<file path="config.mk">
export PLATFORM = asap7
export DESIGN_NAME = mem_axi_wr_2x1_arb
export DESIGN_NICKNAME = d
export VERILOG_FILES = /design/src/rtl/mem_axi_wr_2x1_arb_pkg.sv /design/src/rtl/mem_axi_wr_2x1_arb_rr_arb2.sv /design/src/rtl/mem_axi_wr_2x1_arb.sv
export SDC_FILE = /design/constraint.sdc
export NUM_CORES = 1
export LEC_CHECK = 0
export ABC_AREA = 1
export BUFFER_PORTS_ARGS = -buffer_cell BUFx2_ASAP7_75t_R
export CORE_MARGIN = 0.5
export CORE_UTILIZATION = 47
export CORNER = WC
export DETAILED_ROUTE_END_ITERATION = 10
export PLACE_DENSITY = 0.83
export SLEW_MARGIN = 0
export SYNTH_ARGS = -nofsm -noshare
export SYNTH_HDL_FRONTEND = slang
export SYNTH_HIERARCHICAL = 1
export SYNTH_MINIMUM_KEEP_SIZE = 0
export SYNTH_SLANG_ARGS = --single-unit
</file>
<file path="constraint.sdc">
# times in ps, capacitances in fF
create_clock -name clk -period 570 [get_ports clk]
set_input_delay 114 -clock clk [delete_from_list [all_inputs] [get_ports clk]]
set_output_delay 114 -clock clk [all_outputs]
set_load 1 [all_outputs]
</file>
<file path="src/rtl/mem_axi_wr_2x1_arb_pkg.sv">
// Shared definitions for the two-master AXI write arbiter.
// Holds the FSM state encoding, the AXI IDs stamped on each master's
// transactions, and the constant values driven on the unused AW attributes.
package mem_axi_wr_2x1_arb_pkg;

  typedef enum logic [1:0] {
    StIdle,
    StAw,
    StW,
    StB
  } state_e;

  // AXI ID identifying the originating master on the memory port.
  localparam int unsigned M0_ID = 0;  // dcache writeback
  localparam int unsigned M1_ID = 1;  // uncached store

  // Normal access, non-cacheable, unprivileged secure data.
  localparam logic       AXI_LOCK  = 1'b0;
  localparam logic [3:0] AXI_CACHE = 4'b0000;
  localparam logic [2:0] AXI_PROT  = 3'b000;

endpackage

</file>
<file path="src/rtl/mem_axi_wr_2x1_arb_rr_arb2.sv">
// Two-way round-robin grant.
// Ports:
//   req[1:0]    request per master
//   last_grant  master that completed most recently (0 or 1)
//   grant[1:0]  one-hot grant; zero when nobody requests
module rr_arb2 (
  input  logic [1:0] req,
  input  logic       last_grant,
  output logic [1:0] grant
);

  always_comb begin
    grant = 2'b00;
    case (req)
      2'b01:   grant = 2'b01;
      2'b10:   grant = 2'b10;
      // On a tie, favour the master that did not complete last.
      2'b11:   grant = last_grant ? 2'b01 : 2'b10;
      default: grant = 2'b00;
    endcase
  end

endmodule

</file>
<file path="src/rtl/mem_axi_wr_2x1_arb.sv">
// Arbitrates two AXI write masters onto one memory write port, one transaction
// at a time. The memory-side WLAST is generated from a beat counter against the
// accepted AWLEN; a disagreeing master WLAST raises the sticky wlast_err flag.
// Ports:
//   clk, resetn            clock, synchronous active-low reset
//   m0_* / m1_*            AW/W/B of master 0 (dcache wb) and master 1 (uncached)
//   s_axi_*                AW/W/B toward memory (awid = originating master)
//   wlast_err              sticky master-WLAST mismatch flag
module mem_axi_wr_2x1_arb
  import mem_axi_wr_2x1_arb_pkg::*;
#(
  parameter int unsigned ADDR_WIDTH = 32,
  parameter int unsigned DATA_WIDTH = 32,
  parameter int unsigned STRB_WIDTH = DATA_WIDTH / 8,
  parameter int unsigned ID_WIDTH   = 4
) (
  input  logic                  clk,
  input  logic                  resetn,
  input  logic [ADDR_WIDTH-1:0] m0_awaddr,
  input  logic [7:0]            m0_awlen,
  input  logic [2:0]            m0_awsize,
  input  logic [1:0]            m0_awburst,
  input  logic                  m0_awvalid,
  output logic                  m0_awready,
  input  logic [DATA_WIDTH-1:0] m0_wdata,
  input  logic [STRB_WIDTH-1:0] m0_wstrb,
  input  logic                  m0_wlast,
  input  logic                  m0_wvalid,
  output logic                  m0_wready,
  output logic                  m0_bvalid,
  output logic [1:0]            m0_bresp,
  input  logic                  m0_bready,
  input  logic [ADDR_WIDTH-1:0] m1_awaddr,
  input  logic [7:0]            m1_awlen,
  input  logic [2:0]            m1_awsize,
  input  logic [1:0]            m1_awburst,
  input  logic                  m1_awvalid,
  output logic                  m1_awready,
  input  logic [DATA_WIDTH-1:0] m1_wdata,
  input  logic [STRB_WIDTH-1:0] m1_wstrb,
  input  logic                  m1_wlast,
  input  logic                  m1_wvalid,
  output logic                  m1_wready,
  output logic                  m1_bvalid,
  output logic [1:0]            m1_bresp,
  input  logic                  m1_bready,
  output logic [ID_WIDTH-1:0]   s_axi_awid,
  output logic [ADDR_WIDTH-1:0] s_axi_awaddr,
  output logic [7:0]            s_axi_awlen,
  output logic [2:0]            s_axi_awsize,
  output logic [1:0]            s_axi_awburst,
  output logic                  s_axi_awvalid,
  input  logic                  s_axi_awready,
  output logic                  s_axi_awlock,
  output logic [3:0]            s_axi_awcache,
  output logic [2:0]            s_axi_awprot,
  output logic [DATA_WIDTH-1:0] s_axi_wdata,
  output logic [STRB_WIDTH-1:0] s_axi_wstrb,
  output logic                  s_axi_wlast,
  output logic                  s_axi_wvalid,
  input  logic                  s_axi_wready,
  input  logic [ID_WIDTH-1:0]   s_axi_bid,
  input  logic [1:0]            s_axi_bresp,
  input  logic                  s_axi_bvalid,
  output logic                  s_axi_bready,
  output logic                  wlast_err
);

  state_e                state_q, state_d;
  logic                  sel_q, sel_d;    // granted master
  logic                  last_q, last_d;  // master that completed last
  logic [7:0]            cnt_q, cnt_d;
  logic                  err_q, err_d;
  logic [ID_WIDTH-1:0]   awid_q, awid_d;
  logic [ADDR_WIDTH-1:0] awaddr_q, awaddr_d;
  logic [7:0]            awlen_q, awlen_d;
  logic [2:0]            awsize_q, awsize_d;
  logic [1:0]            awburst_q, awburst_d;

  logic [1:0] grant;
  logic       in_idle, in_w, in_b;
  logic       mst_wvalid, mst_wlast;

  // Response ID is not checked: only one transaction is ever outstanding.
  logic unused_bid;
  assign unused_bid = ^s_axi_bid;

  rr_arb2 u_rr_arb2 (
    .req        ({m1_awvalid, m0_awvalid}),
    .last_grant (last_q),
    .grant      (grant)
  );

  assign s_axi_awid    = awid_q;
  assign s_axi_awaddr  = awaddr_q;
  assign s_axi_awlen   = awlen_q;
  assign s_axi_awsize  = awsize_q;
  assign s_axi_awburst = awburst_q;
  assign s_axi_awlock  = AXI_LOCK;
  assign s_axi_awcache = AXI_CACHE;
  assign s_axi_awprot  = AXI_PROT;
  assign wlast_err     = err_q;

  always_comb begin
    // Every handshake output is gated by resetn so nothing fires during reset.
    in_idle = resetn && (state_q == StIdle);
    in_w    = resetn && (state_q == StW);
    in_b    = resetn && (state_q == StB);

    mst_wvalid   = sel_q ? m1_wvalid : m0_wvalid;
    mst_wlast    = sel_q ? m1_wlast : m0_wlast;
    s_axi_wdata  = sel_q ? m1_wdata : m0_wdata;
    s_axi_wstrb  = sel_q ? m1_wstrb : m0_wstrb;
    s_axi_wlast  = (cnt_q == awlen_q);
    s_axi_wvalid = in_w && mst_wvalid;
    m0_wready    = in_w && !sel_q && s_axi_wready;
    m1_wready    = in_w && sel_q && s_axi_wready;

    m0_awready    = in_idle && grant[0];
    m1_awready    = in_idle && grant[1];
    s_axi_awvalid = resetn && (state_q == StAw);

    m0_bvalid    = in_b && !sel_q && s_axi_bvalid;
    m1_bvalid    = in_b && sel_q && s_axi_bvalid;
    m0_bresp     = (in_b && !sel_q) ? s_axi_bresp : 2'b00;
    m1_bresp     = (in_b && sel_q) ? s_axi_bresp : 2'b00;
    s_axi_bready = in_b && (sel_q ? m1_bready : m0_bready);

    state_d   = state_q;
    sel_d     = sel_q;
    last_d    = last_q;
    cnt_d     = cnt_q;
    err_d     = err_q;
    awid_d    = awid_q;
    awaddr_d  = awaddr_q;
    awlen_d   = awlen_q;
    awsize_d  = awsize_q;
    awburst_d = awburst_q;

    case (state_q)
      StIdle: begin
        if (|grant) begin
          sel_d     = grant[1];
          awid_d    = grant[1] ? ID_WIDTH'(M1_ID) : ID_WIDTH'(M0_ID);
          awaddr_d  = grant[1] ? m1_awaddr : m0_awaddr;
          awlen_d   = grant[1] ? m1_awlen : m0_awlen;
          awsize_d  = grant[1] ? m1_awsize : m0_awsize;
          awburst_d = grant[1] ? m1_awburst : m0_awburst;
          state_d   = StAw;
        end
      end
      StAw: begin
        if (s_axi_awready) begin
          cnt_d   = 8'd0;
          state_d = StW;
        end
      end
      StW: begin
        if (s_axi_wvalid && s_axi_wready) begin
          if (mst_wlast != s_axi_wlast) err_d = 1'b1;
          // Counter stops on the final beat, so awlen 255 never wraps early.
          if (s_axi_wlast) state_d = StB;
          else             cnt_d   = cnt_q + 8'd1;
        end
      end
      StB: begin
        if (s_axi_bvalid && s_axi_bready) begin
          last_d  = sel_q;
          state_d = StIdle;
        end
      end
      default: state_d = StIdle;
    endcase
  end

  always_ff @(posedge clk) begin
    if (!resetn) begin
      state_q   <= StIdle;
      sel_q     <= 1'b0;
      last_q    <= 1'b1;  // m0 wins the first tie
      cnt_q     <= 8'd0;
      err_q     <= 1'b0;
      awid_q    <= '0;
      awaddr_q  <= '0;
      awlen_q   <= 8'd0;
      awsize_q  <= 3'd0;
      awburst_q <= 2'd0;
    end else begin
      state_q   <= state_d;
      sel_q     <= sel_d;
      last_q    <= last_d;
      cnt_q     <= cnt_d;
      err_q     <= err_d;
      awid_q    <= awid_d;
      awaddr_q  <= awaddr_d;
      awlen_q   <= awlen_d;
      awsize_q  <= awsize_d;
      awburst_q <= awburst_d;
    end
  end

endmodule

</file>
==> qor.csv, run 1 <==
stage;metric;value;unit
power;PwrDens;6030;mW/mm²
yosys;Yosys top cell area share;25.8;%
cts;H-tree Lvls;3;
min_path;Hold Crit Class;flop to flop;
floorplanning;die height;12.8;µm
yosys;Cell Area, Synth;65.5;µm²
route;Initial DRT Pass Iterations;3;
sta;RSZ-0062 raised after global routing;false;
grt;largest net degree at the start of global routing;57;
cells_and_area;Final nets;1003;
power;LEAKAGE;1.02;µW
floorplanning;Starting Density;48.2;%
yosys;register area share after synthesis;25.8;%
worst_setup_path;CP max FO;7;
cts;CTS tree;built;
cells_and_area;Reg area;16.9;µm²
yosys;Synth cell types;26;
sta;Final WS setup;28.7;ps
cts;number of CTS-inserted buffers;9;
yosys;flops & latches, synth;58;
placement;RD Place Congestion;0.621;
cells_and_area;multi-input logic area;38.3;µm²
grt;global routing's busiest layer;M2;
grt;GRT Overall Usage;10.6;%
sta;Final Cycle Share;95.0;%
sta;Period minus WS final;541;ps
route;drt drc;0;
worst_setup_path;CP Launch Type;flop;
grt;grt total ovfl;0;
cells_and_area;fillers;756;
grt;vias in the first global route;5537;
sta;Worst-Margin Slew;166;ps
cells_and_area;Layout area overhead;29.6;%
grt;M3 GRT Util;19.5;%
yosys;largest cells by area after synthesis;DFFHQNx1, AOI21x1, AND2x2;
route;Detailed Route Iter0 Violations;74;
grt;M4 Use GR;6.24;%
sta;hold slack;80.2;ps
cells_and_area;share of cells above drive strength 1;55.7;%
worst_setup_path;Reg2Reg Setup Slack;122;ps
route;WL per Instance;1.54;µm
cts;Clk pin slew, worst setup/hold paths;30;ps
worst_setup_path;Worst EP arrival;427;ps
cts;postcts setup bufs;0;
power;Max VDD drop;0.00221;V
worst_setup_path;Worst EP required;456;ps
cts;clk sink count;58;
cts;CTS root buf;BUFx4;
route;detailed-route via count;5579;
floorplanning;Core ar.;136;µm²
worst_setup_path;endpoint class of the critical path;output port;
sta;Final Setup Violations;0;
sta;max_slew headroom;48.2;%
cts;worst skew pair latency;88;ps
placement;pre-CTS WS;96.8;ps
grt;GR Util M2;22.2;%
sta;TNS Setup;0;ps
yosys;post-synth top area cell;DFFHQNx1;
yosys;synthesized instance count;605;
route;Final ANT Viol Nets;0;
run;Max-Cap Viols;0;
grt;first-pass GRT wire length;2.29;mm
cts;Max clock buf depth;2;
floorplanning;die area;164;µm²
placement;PortBufs;273;
yosys;syn avg cell area;0.108;µm²
yosys;synth warn;33;
sta;final hold vios;0;
placement;Post-DP HPWL;1.16;mm
outcome;status;complete, no violations;
sta;FMAX;1850;MHz
floorplanning;chip width;12.8;µm
cells_and_area;antenna cells;0;
power;Power Total;513;µW
sta;pins over their slew limit;0;
route;vias per cell;6.12;
sta;Final Skew;5.36;ps
floorplanning;row cnt;43;
route;routed wire length;1.41;mm
worst_setup_path;critical path type;flop to output port;
floorplanning;I/O pin count;289;
==> layout by cell type, fill, tap and decap left out, types with 9 or more instances in the layout <==
cell type,count
AND2x2,85
AND3x1,11
AO21x1,37
AOI21x1,67
BUFx2,286
BUFx4,9
DFFHQNx1,56
INVx1,70
NAND2x1,74
NOR2x1,20
OA211x2,45
OAI21x1,9
TIELOx1,11
==> critical path, cell delays in order, from the launching register on <==
cell	delay, ps
DFFHQNx2	125
NOR2x1	51
NAND2x1	42
INVx2	38
AND3x1	49
BUFx2	32
==> layout make-up <==
class / instances / area share, %
Timing Repair Buffer: 288 / 25.0
Tie cell: 11 / 0.566
Tap cell: 86 / 2.95
Multi-Input combinational cell: 377 / 45.1
Clock buffer: 15 / 2.28
Sequential cell: 58 / 19.9
Inverter: 77 / 4.15
==> sequential cells by signal, indices dropped and copies added (netlist names) <==
| register | flops |
|---|---|
| sel_q | 1 |
| cnt_q | 8 |
| s_axi_awaddr | 32 |
| s_axi_awlen | 8 |
| s_axi_awsize | 3 |
| state_q | 2 |
| s_axi_awburst | 2 |
| last_q | 1 |
| wlast_err | 1 |
==> worst paths after layout <==
check	endpoint	startpoint	depth (start not counted)
setup reg to reg	cnt_q[6]$_SDFFE_PN0P_	state_q[0]$_SDFFE_PN0P_	7
hold / removal	wlast_err$_SDFFE_PN0P_	wlast_err$_SDFFE_PN0P_	1
setup / recovery	m1_bvalid	state_q[0]$_SDFFE_PN0P_	5
hold reg to reg	wlast_err$_SDFFE_PN0P_	wlast_err$_SDFFE_PN0P_	1
==> synth_stat cells <==
| library cell | n |
|---|---|
| NAND3x1 | 4 |
| XNOR2x2 | 5 |
| TIELOx1 | 1 |
| BUFx3 | 6 |
| NOR2x2 | 1 |
| OAI21x1 | 9 |
| INVx2 | 4 |
| INVx1 | 72 |
| AND4x1 | 1 |
| AOI21x1 | 67 |
| OR4x1 | 1 |
| DFFHQNx1 | 58 |
| AND2x2 | 85 |
| NOR3x1 | 3 |
| XOR2x2 | 7 |
| AND3x1 | 11 |
| AO21x1 | 37 |
| NAND2x1 | 74 |
| OR3x1 | 1 |
| NOR2x1 | 20 |
| NAND3x2 | 1 |
| OA21x2 | 4 |
| BUFx2 | 86 |
| OA211x2 | 45 |
| AO221x1 | 1 |
| INVx5 | 1 |
==> metrics by stage <==
step                      cell area [µm²]  cells  utilization, %
after floorplan                      66.0    615               -
after global placement               83.0    897            61.0
after detailed placement             83.0    897            61.0
after CTS                            84.9    912            62.4
after global routing                 85.0    912            62.4
final                                85.0    912            62.4
==> kinds of logic after synthesis <==
family                    Yosys count  share of synthesized area, %
AOI/OAI and AO/OA                 163                          27.3
DFF                                58                          25.8
and+or+nand+nor                   202                          28.2
buffers and inverters             169                          15.7
other                               1                        0.0667
xor gates and xnor gates           12                          2.94
==> what timing repair did <==
item | 4_1_cts | 5_1_grt
resized for setup | 1 | 1
hold buffers | 0 | 0
pin swaps | 0 | 0
endpoints found under the setup margin | 1 | 6
==> routing by layer <==
metal	wire length [µm]	up-vias
M7	0	-
M6	0	0
M5	91	0
M4	213	148
M3	600	438
M2	501	2690
M1	-	2303
==> power by group <==
part	switching, µW	internal, µW
clock network	32.9	49.2
logic	140	129
registers	14.4	146
total	187	324
(Power assumes the default switching activity.)
==> inputs of run 2 (changes only) <==
--- a/config.mk
+++ b/config.mk
@@ -8,13 +8,11 @@
 export ABC_AREA = 1
 export BUFFER_PORTS_ARGS = -buffer_cell BUFx2_ASAP7_75t_R
 export CORE_MARGIN = 0.5
-export CORE_UTILIZATION = 47
+export CORE_UTILIZATION = 46
 export CORNER = WC
 export DETAILED_ROUTE_END_ITERATION = 10
-export PLACE_DENSITY = 0.83
+export PLACE_DENSITY = 0.84
 export SLEW_MARGIN = 0
 export SYNTH_ARGS = -nofsm -noshare
 export SYNTH_HDL_FRONTEND = slang
-export SYNTH_HIERARCHICAL = 1
-export SYNTH_MINIMUM_KEEP_SIZE = 0
 export SYNTH_SLANG_ARGS = --single-unit
==> run 2 against run 1 <==
Combinational power rose by 29%. Synthesized cell count fell by 8.8%. First-iteration DRC count fell by 8.1%. Sequential cell count did not move. Critical path depth fell by 1. Highest routed layer unchanged. Synthesized area fell by 9.5%. Routed wire length rose by 1.4%. Total power rose by 17%. Global-route usage rose by 0.57 points. Clock skew fell by 0.76 ps. Sequential power rose by 10%. Clock power fell by 10%.
==> qor.csv, run 2 <==
stage;metric;value;unit
grt;first-pass GRT wire length;2.24;mm
placement;RD Place Congestion;0.567;
cells_and_area;Layout area overhead;35.8;%
cells_and_area;Final nets;985;
cells_and_area;fillers;689;
yosys;Yosys top cell area share;28.5;%
sta;Period minus WS final;548;ps
route;Initial DRT Pass Iterations;3;
worst_setup_path;Worst EP arrival;434;ps
placement;Post-DP Area;78.8;µm²
cts;worst skew pair latency;89;ps
yosys;top cells by count, synth;AO21x1, INVx1, NAND2x1, DFFHQNx1, AND3x1;
yosys;synth warn;1;
route;vias per cell;6.13;
outcome;status;complete, no violations;
worst_setup_path;CP Launch Type;flop;
route;WL per Instance;1.60;µm
worst_setup_path;Worst setup startpoint;sel_q$_SDFFE_PN0P_;
sta;Final WS setup;21.6;ps
yosys;fraction of registers with async set/reset;0;%
worst_setup_path;worst r2r path cells;8;
worst_setup_path;RR Startpoint;state_q[0]$_SDFFE_PN0P_;
cells_and_area;antenna cells;0;
route;detailed-route via count;5457;
sta;pins over their slew limit;0;
sta;Final Cycle Share;96.2;%
route;routed wire length;1.43;mm
grt;vias in the first global route;5294;
cts;Post-CTS Hold Buffers;0;
floorplanning;row cnt;41;
yosys;post-synth top area cell;DFFHQNx1;
yosys;Synth cell types;26;
cells_and_area;commonest non-fill, non-tap cell in the layout;BUFx2;
sta;Final Skew;4.60;ps
grt;largest net degree at the start of global routing;67;
route;drt drc;0;
cts;Clk pin slew, worst setup/hold paths;31;ps
yosys;synthesized instance count;552;
sta;Worst-Margin Slew;156;ps
yosys;syn avg cell area;0.107;µm²
grt;grt total ovfl;0;
placement;PortBufs;273;
worst_setup_path;Reg2Reg Setup Slack;76;ps
worst_setup_path;Worst EP required;456;ps
worst_setup_path;endpoint class of the critical path;output port;
cts;CTS tree;built;
sta;Final Setup Violations;0;
floorplanning;Core ar.;125;µm²
worst_setup_path;Worst Setup EP;m1_bresp[0];
cts;CTS root buf;BUFx4;
yosys;Cell Area, Synth;59.3;µm²
cells_and_area;share of cells above drive strength 1;45.0;%
floorplanning;I/O pin count;289;
sta;max_slew headroom;51.1;%
worst_setup_path;CP max FO;23;
cells_and_area;most frequent cells in the layout;BUFx2, AO21x1, INVx1;
cts;Max clock buf depth;2;
worst_setup_path;r2r endpoint;cnt_q[0]$_SDFFE_PN0P_;
route;Detailed Route Iter0 Violations;68;
cts;H-tree Lvls;3;
cts;clk sink count;58;
cells_and_area;post-route cell area;80.6;µm²
cells_and_area;number of flip-flops in the largest register;32;
sta;TNS Setup;0;ps
floorplanning;Starting Density;47.5;%
sta;FMAX;1820;MHz
grt;GRT Overall Usage;11.1;%
cts;number of CTS-inserted buffers;9;
yosys;register area share after synthesis;28.5;%
min_path;Hold Crit Class;input pin to flop;
yosys;flops & latches, synth;58;
route;Final ANT Viol Nets;0;
sta;final hold vios;0;
run;Max-Cap Viols;0;
sta;RSZ-0062 raised after global routing;false;
yosys;most numerous cell in the Yosys netlist;AO21x1;
floorplanning;die height;12.4;µm
floorplanning;die area;153;µm²
power;Max VDD drop;0.00344;V
placement;pre-CTS WS;75.8;ps
placement;Post-DP HPWL;1.16;mm
worst_setup_path;critical path type;flop to output port;
power;PwrDens;7430;mW/mm²
yosys;Most used DFF post-synth;DFFHQNx1;
floorplanning;chip width;12.4;µm
power;LEAKAGE;0.927;µW
yosys;largest cells by area after synthesis;DFFHQNx1, AO21x1, NAND2x1;
[run 2: worst min-delay path by stage]
stage	from	to	cells after the start
finish	m0_awsize[1]	s_axi_awsize[1]$_SDFFE_PN0P_	3
global route	m0_awsize[1]	s_axi_awsize[1]$_SDFFE_PN0P_	3
CTS	m0_awaddr[16]	s_axi_awaddr[16]$_SDFFE_PN0P_	3
detailed placement	wlast_err$_SDFFE_PN0P_	wlast_err$_SDFFE_PN0P_	1
global placement	wlast_err$_SDFFE_PN0P_	wlast_err$_SDFFE_PN0P_	1
floorplan	wlast_err$_SDFFE_PN0P_	wlast_err$_SDFFE_PN0P_	1
[run 2: cells by family after synthesis]
| logic type | count (synthesis) | share of synthesized area (%) |
|---|---|---|
| and+or+nand+nor | 198 | 30.5 |
| AOI/OAI and AO/OA | 163 | 25.7 |
| buffers and inverters | 121 | 12.3 |
| DFF | 58 | 28.5 |
| xor gates and xnor gates | 11 | 2.97 |
| other | 1 | 0.0737 |
[run 2: timing repair]
| action | CTS | global route |
|---|---|---|
| endpoints found under the setup margin | 0 | 1 |
| setup buffers | 0 | 0 |
| resized for setup | 0 | 2 |
[run 2: stage by stage]
stage / power [µW] / util, % / instances / hold slack [ps]
after floorplan: 456 / - / 562 / 76.3
after global placement: 525 / 63.1 / 875 / 80.0
after detailed placement: 530 / 63.1 / 875 / 80.3
after CTS: 602 / 64.5 / 890 / 72.2
after global routing: 624 / 64.5 / 890 / 66.8
final: 599 / 64.5 / 890 / 74.8
[run 2: metal layers]
metal | share of wire, % | up-vias | wire [µm] | GRT usage, %
M4 | 16 | 107 | 224 | 5.96
M3 | 44 | 464 | 625 | 21.7
M5 | 5.5 | 0 | 78 | 3.86
M7 | 0 | - | 0 | 0
M6 | 0 | 0 | 0 | 0
M1 | - | 2261 | - | -
M2 | 35 | 2625 | 497 | 23.2
[run 2: where the power goes]
part	internal (µW)	switching [µW]	total, µW
logic	183	166	349
clock network	38.1	35.5	73.7
registers	148	28.2	176
[run 2: cell type report]
| class | count | area [µm²] | area share, % |
|---|---|---|---|
| tie cells | 11 | 0.481 | 0.597 |
| multi-input cells | 372 | 35.1 | 43.6 |
| clock buffers | 12 | 1.44 | 1.79 |
| inverters | 72 | 3.25 | 4.04 |
| clock inverters | 3 | 0.248 | 0.308 |
| flip-flops and latches | 58 | 16.9 | 21.0 |
| repair buffers | 280 | 20.7 | 25.7 |
| well taps | 82 | 2.39 | 2.97 |
[run 2: worst max-delay path: stages (launching register included)]
cell and delay (ps):
DFFHQNx2 124, INVx2 70, BUFx5 74, AND3x1 43
BUFx2 29
==> inputs of run 3 (changes only) <==
--- a/config.mk
+++ b/config.mk
@@ -7,7 +7,6 @@
 export LEC_CHECK = 0
 export ABC_AREA = 1
 export BUFFER_PORTS_ARGS = -buffer_cell BUFx2_ASAP7_75t_R
-export CORE_MARGIN = 0.5
 export CORE_UTILIZATION = 46
 export CORNER = WC
 export DETAILED_ROUTE_END_ITERATION = 10
==> run 3 against run 2 <==
Via count is 0.90% higher. Non-clock buffer count is 1 higher. Clock skew is 1.0 ps higher. Clock power is 33% higher. First-iteration DRC count is 16% higher. Total power is 4.5% higher. Largest cell class unchanged. Critical endpoint is now s_axi_bready. Worst setup slack worse by 1.7 ps. Register-to-register slack better by 2 ps. Largest power group unchanged. Die area is 17% higher. Critical path type unchanged. Critical path depth is 1 higher. Routed wire length is 13% higher.
==> qor.csv, run 3 (synthesized netlist as in run 2, its figures left out) <==
stage;metric;value;unit
cells_and_area;number of flip-flops in the largest register;32;
floorplanning;die area;178;µm²
floorplanning;I/O pin count;289;
cts;PostCTS Resize Cnt;0;
worst_setup_path;CP top delay family;flip-flops;
worst_setup_path;endpoint class of the critical path;output port;
route;detailed-route via count;5506;
power;Switch Pwr;232;µW
placement;Post-DP Area;78.9;µm²
cells_and_area;most frequent cells in the layout;BUFx2, AO21x1, INVx1;
worst_setup_path;worst r2r path cells;8;
power;Reg power frac;28.4;%
placement;RD Place Congestion;0.572;
run;Max-Cap Viols;0;
sta;Worst-Margin Slew;211;ps
worst_setup_path;Worst EP arrival;436;ps
sta;Final Skew;5.64;ps
cts;Max clock buf depth;2;
power;sw frac;37.1;%
sta;max_slew headroom;34.0;%
route;vias per cell;6.17;
floorplanning;row cnt;41;
worst_setup_path;critical path type;flop to output port;
cells_and_area;fillers;661;
grt;GRT Overall Usage;10.6;%
cells_and_area;share of cells above drive strength 1;45.2;%
cells_and_area;antenna cells;0;
route;Final ANT Viol Nets;0;
cells_and_area;post-route cell area;81.2;µm²
sta;final hold vios;0;
floorplanning;Starting Density;47.5;%
placement;PortBufs;273;
floorplanning;die height;13.4;µm
power;combinational power share;56.0;%
cts;clk sink count;58;
power;LEAKAGE;0.941;µW
worst_setup_path;WP depth;5;
sta;pins over their slew limit;0;
cts;CTS tree;built;
grt;first-pass GRT wire length;2.48;mm
cts;Post-CTS Hold Buffers;0;
sta;Final Setup Violations;0;
cts;CTS root buf;BUFx4;
sta;RSZ-0062 raised after global routing;false;
floorplanning;Core ar.;125;µm²
power;PwrDens;7700;mW/mm²
route;routed wire length;1.61;mm
placement;Post-DP HPWL;1.35;mm
worst_setup_path;CP Launch Type;flop;
sta;TNS Setup;0;ps
cells_and_area;final core occ;65.0;%
cells_and_area;Layout area overhead;36.9;%
grt;largest net degree at the start of global routing;54;
cts;Clk pin slew, worst setup/hold paths;33;ps
sta;Period minus WS final;550;ps
min_path;hold path cells;3;
route;drt drc;0;
route;M2 Wirelength;568;µm
route;M3 routed WL;675;µm
cells_and_area;commonest non-fill, non-tap cell in the layout;BUFx2;
floorplanning;chip width;13.4;µm
sta;FMAX;1820;MHz
worst_setup_path;crit path buf inv count;2;
worst_setup_path;crit path max-delay cell type;DFFHQNx2;
grt;grt total ovfl;0;
worst_setup_path;critical path, cell by cell;BUFx6f -> NAND2x1 -> OAI21x1 -> AND2x2 -> BUFx2;
grt;vias in the first global route;5331;
power;Max VDD drop;0.00497;V
route;M4 WL;291;µm
power;Cell Int Power;393;µW
route;Detailed Route Iter0 Violations;79;
worst_setup_path;CP max FO;34;
cts;number of CTS-inserted buffers;9;
sta;Final Cycle Share;96.5;%
worst_setup_path;Worst EP required;456;ps
worst_setup_path;CP peak stage delay;139;ps
cts;postcts setup bufs;0;
route;Initial DRT Pass Iterations;4;
cts;worst skew pair latency;89;ps
route;WL per Instance;1.81;µm
power;Clock power frac;15.6;%
min_path;Hold Crit Class;input pin to flop;
cells_and_area;Final nets;986;
cts;H-tree Lvls;3;
outcome;status;complete, no violations;
[run 3: worst paths after layout]
path | from | to | slack (ps)
setup / recovery | sel_q$_SDFFE_PN0P_ | s_axi_bready | 20
hold / removal | m0_awaddr[12] | s_axi_awaddr[12]$_SDFFE_PN0P_ | 74
setup reg to reg | state_q[0]$_SDFFE_PN0P_ | cnt_q[0]$_SDFFE_PN0P_ | 78
hold reg to reg | wlast_err$_SDFFE_PN0P_ | wlast_err$_SDFFE_PN0P_ | 79
[run 3: power by group through the flow]
stage	sequential, µW	combinational (µW)	clock [µW]
finish	178	351	97.7
global placement	181	347	0
detailed placement	182	352	0
floorplan	173	283	0
CTS	178	352	98.7
global route	180	369	102
[run 3: tightest hold or removal path, cell delays in order]
cell and delay [ps]:
BUFx2 23, AO21x1 29, AND3x1 21
[run 3: metrics by stage]
step | power [µW] | std cells | hold slack, ps | worst slack, ps
final | 626 | 892 | 74.0 | 20.0
after detailed placement | 533 | 876 | 79.3 | 76.2
after CTS | 629 | 892 | 71.4 | 15.1
after floorplan | 456 | 562 | 76.3 | 148
after global placement | 527 | 876 | 78.2 | 80.1
after global routing | 651 | 892 | 68.9 | 1.79
[run 3: cell type report]
cell class / instances / area [µm²] / area share (%)
multi-input combinational: 372 / 35.1 / 43.2
tie: 11 / 0.481 / 0.592
tap: 82 / 2.39 / 2.94
timing repair buffer: 281 / 20.7 / 25.5
clock buffer: 15 / 2.30 / 2.84
inverter: 72 / 3.25 / 4.00
clock inverter: 1 / 0.0729 / 0.0897
sequential: 58 / 16.9 / 20.8
[run 3: layer usage]
| layer | track usage (%) | vias up | share of wire (%) |
|---|---|---|---|
| M1 | - | 2264 | - |
| M2 | 22.0 | 2688 | 35 |
| M3 | 19.3 | 467 | 42 |
| M4 | 7.90 | 87 | 18 |
| M5 | 3.46 | 0 | 4.7 |
| M6 | 0 | 0 | 0 |
| M7 | 0 | - | 0 |
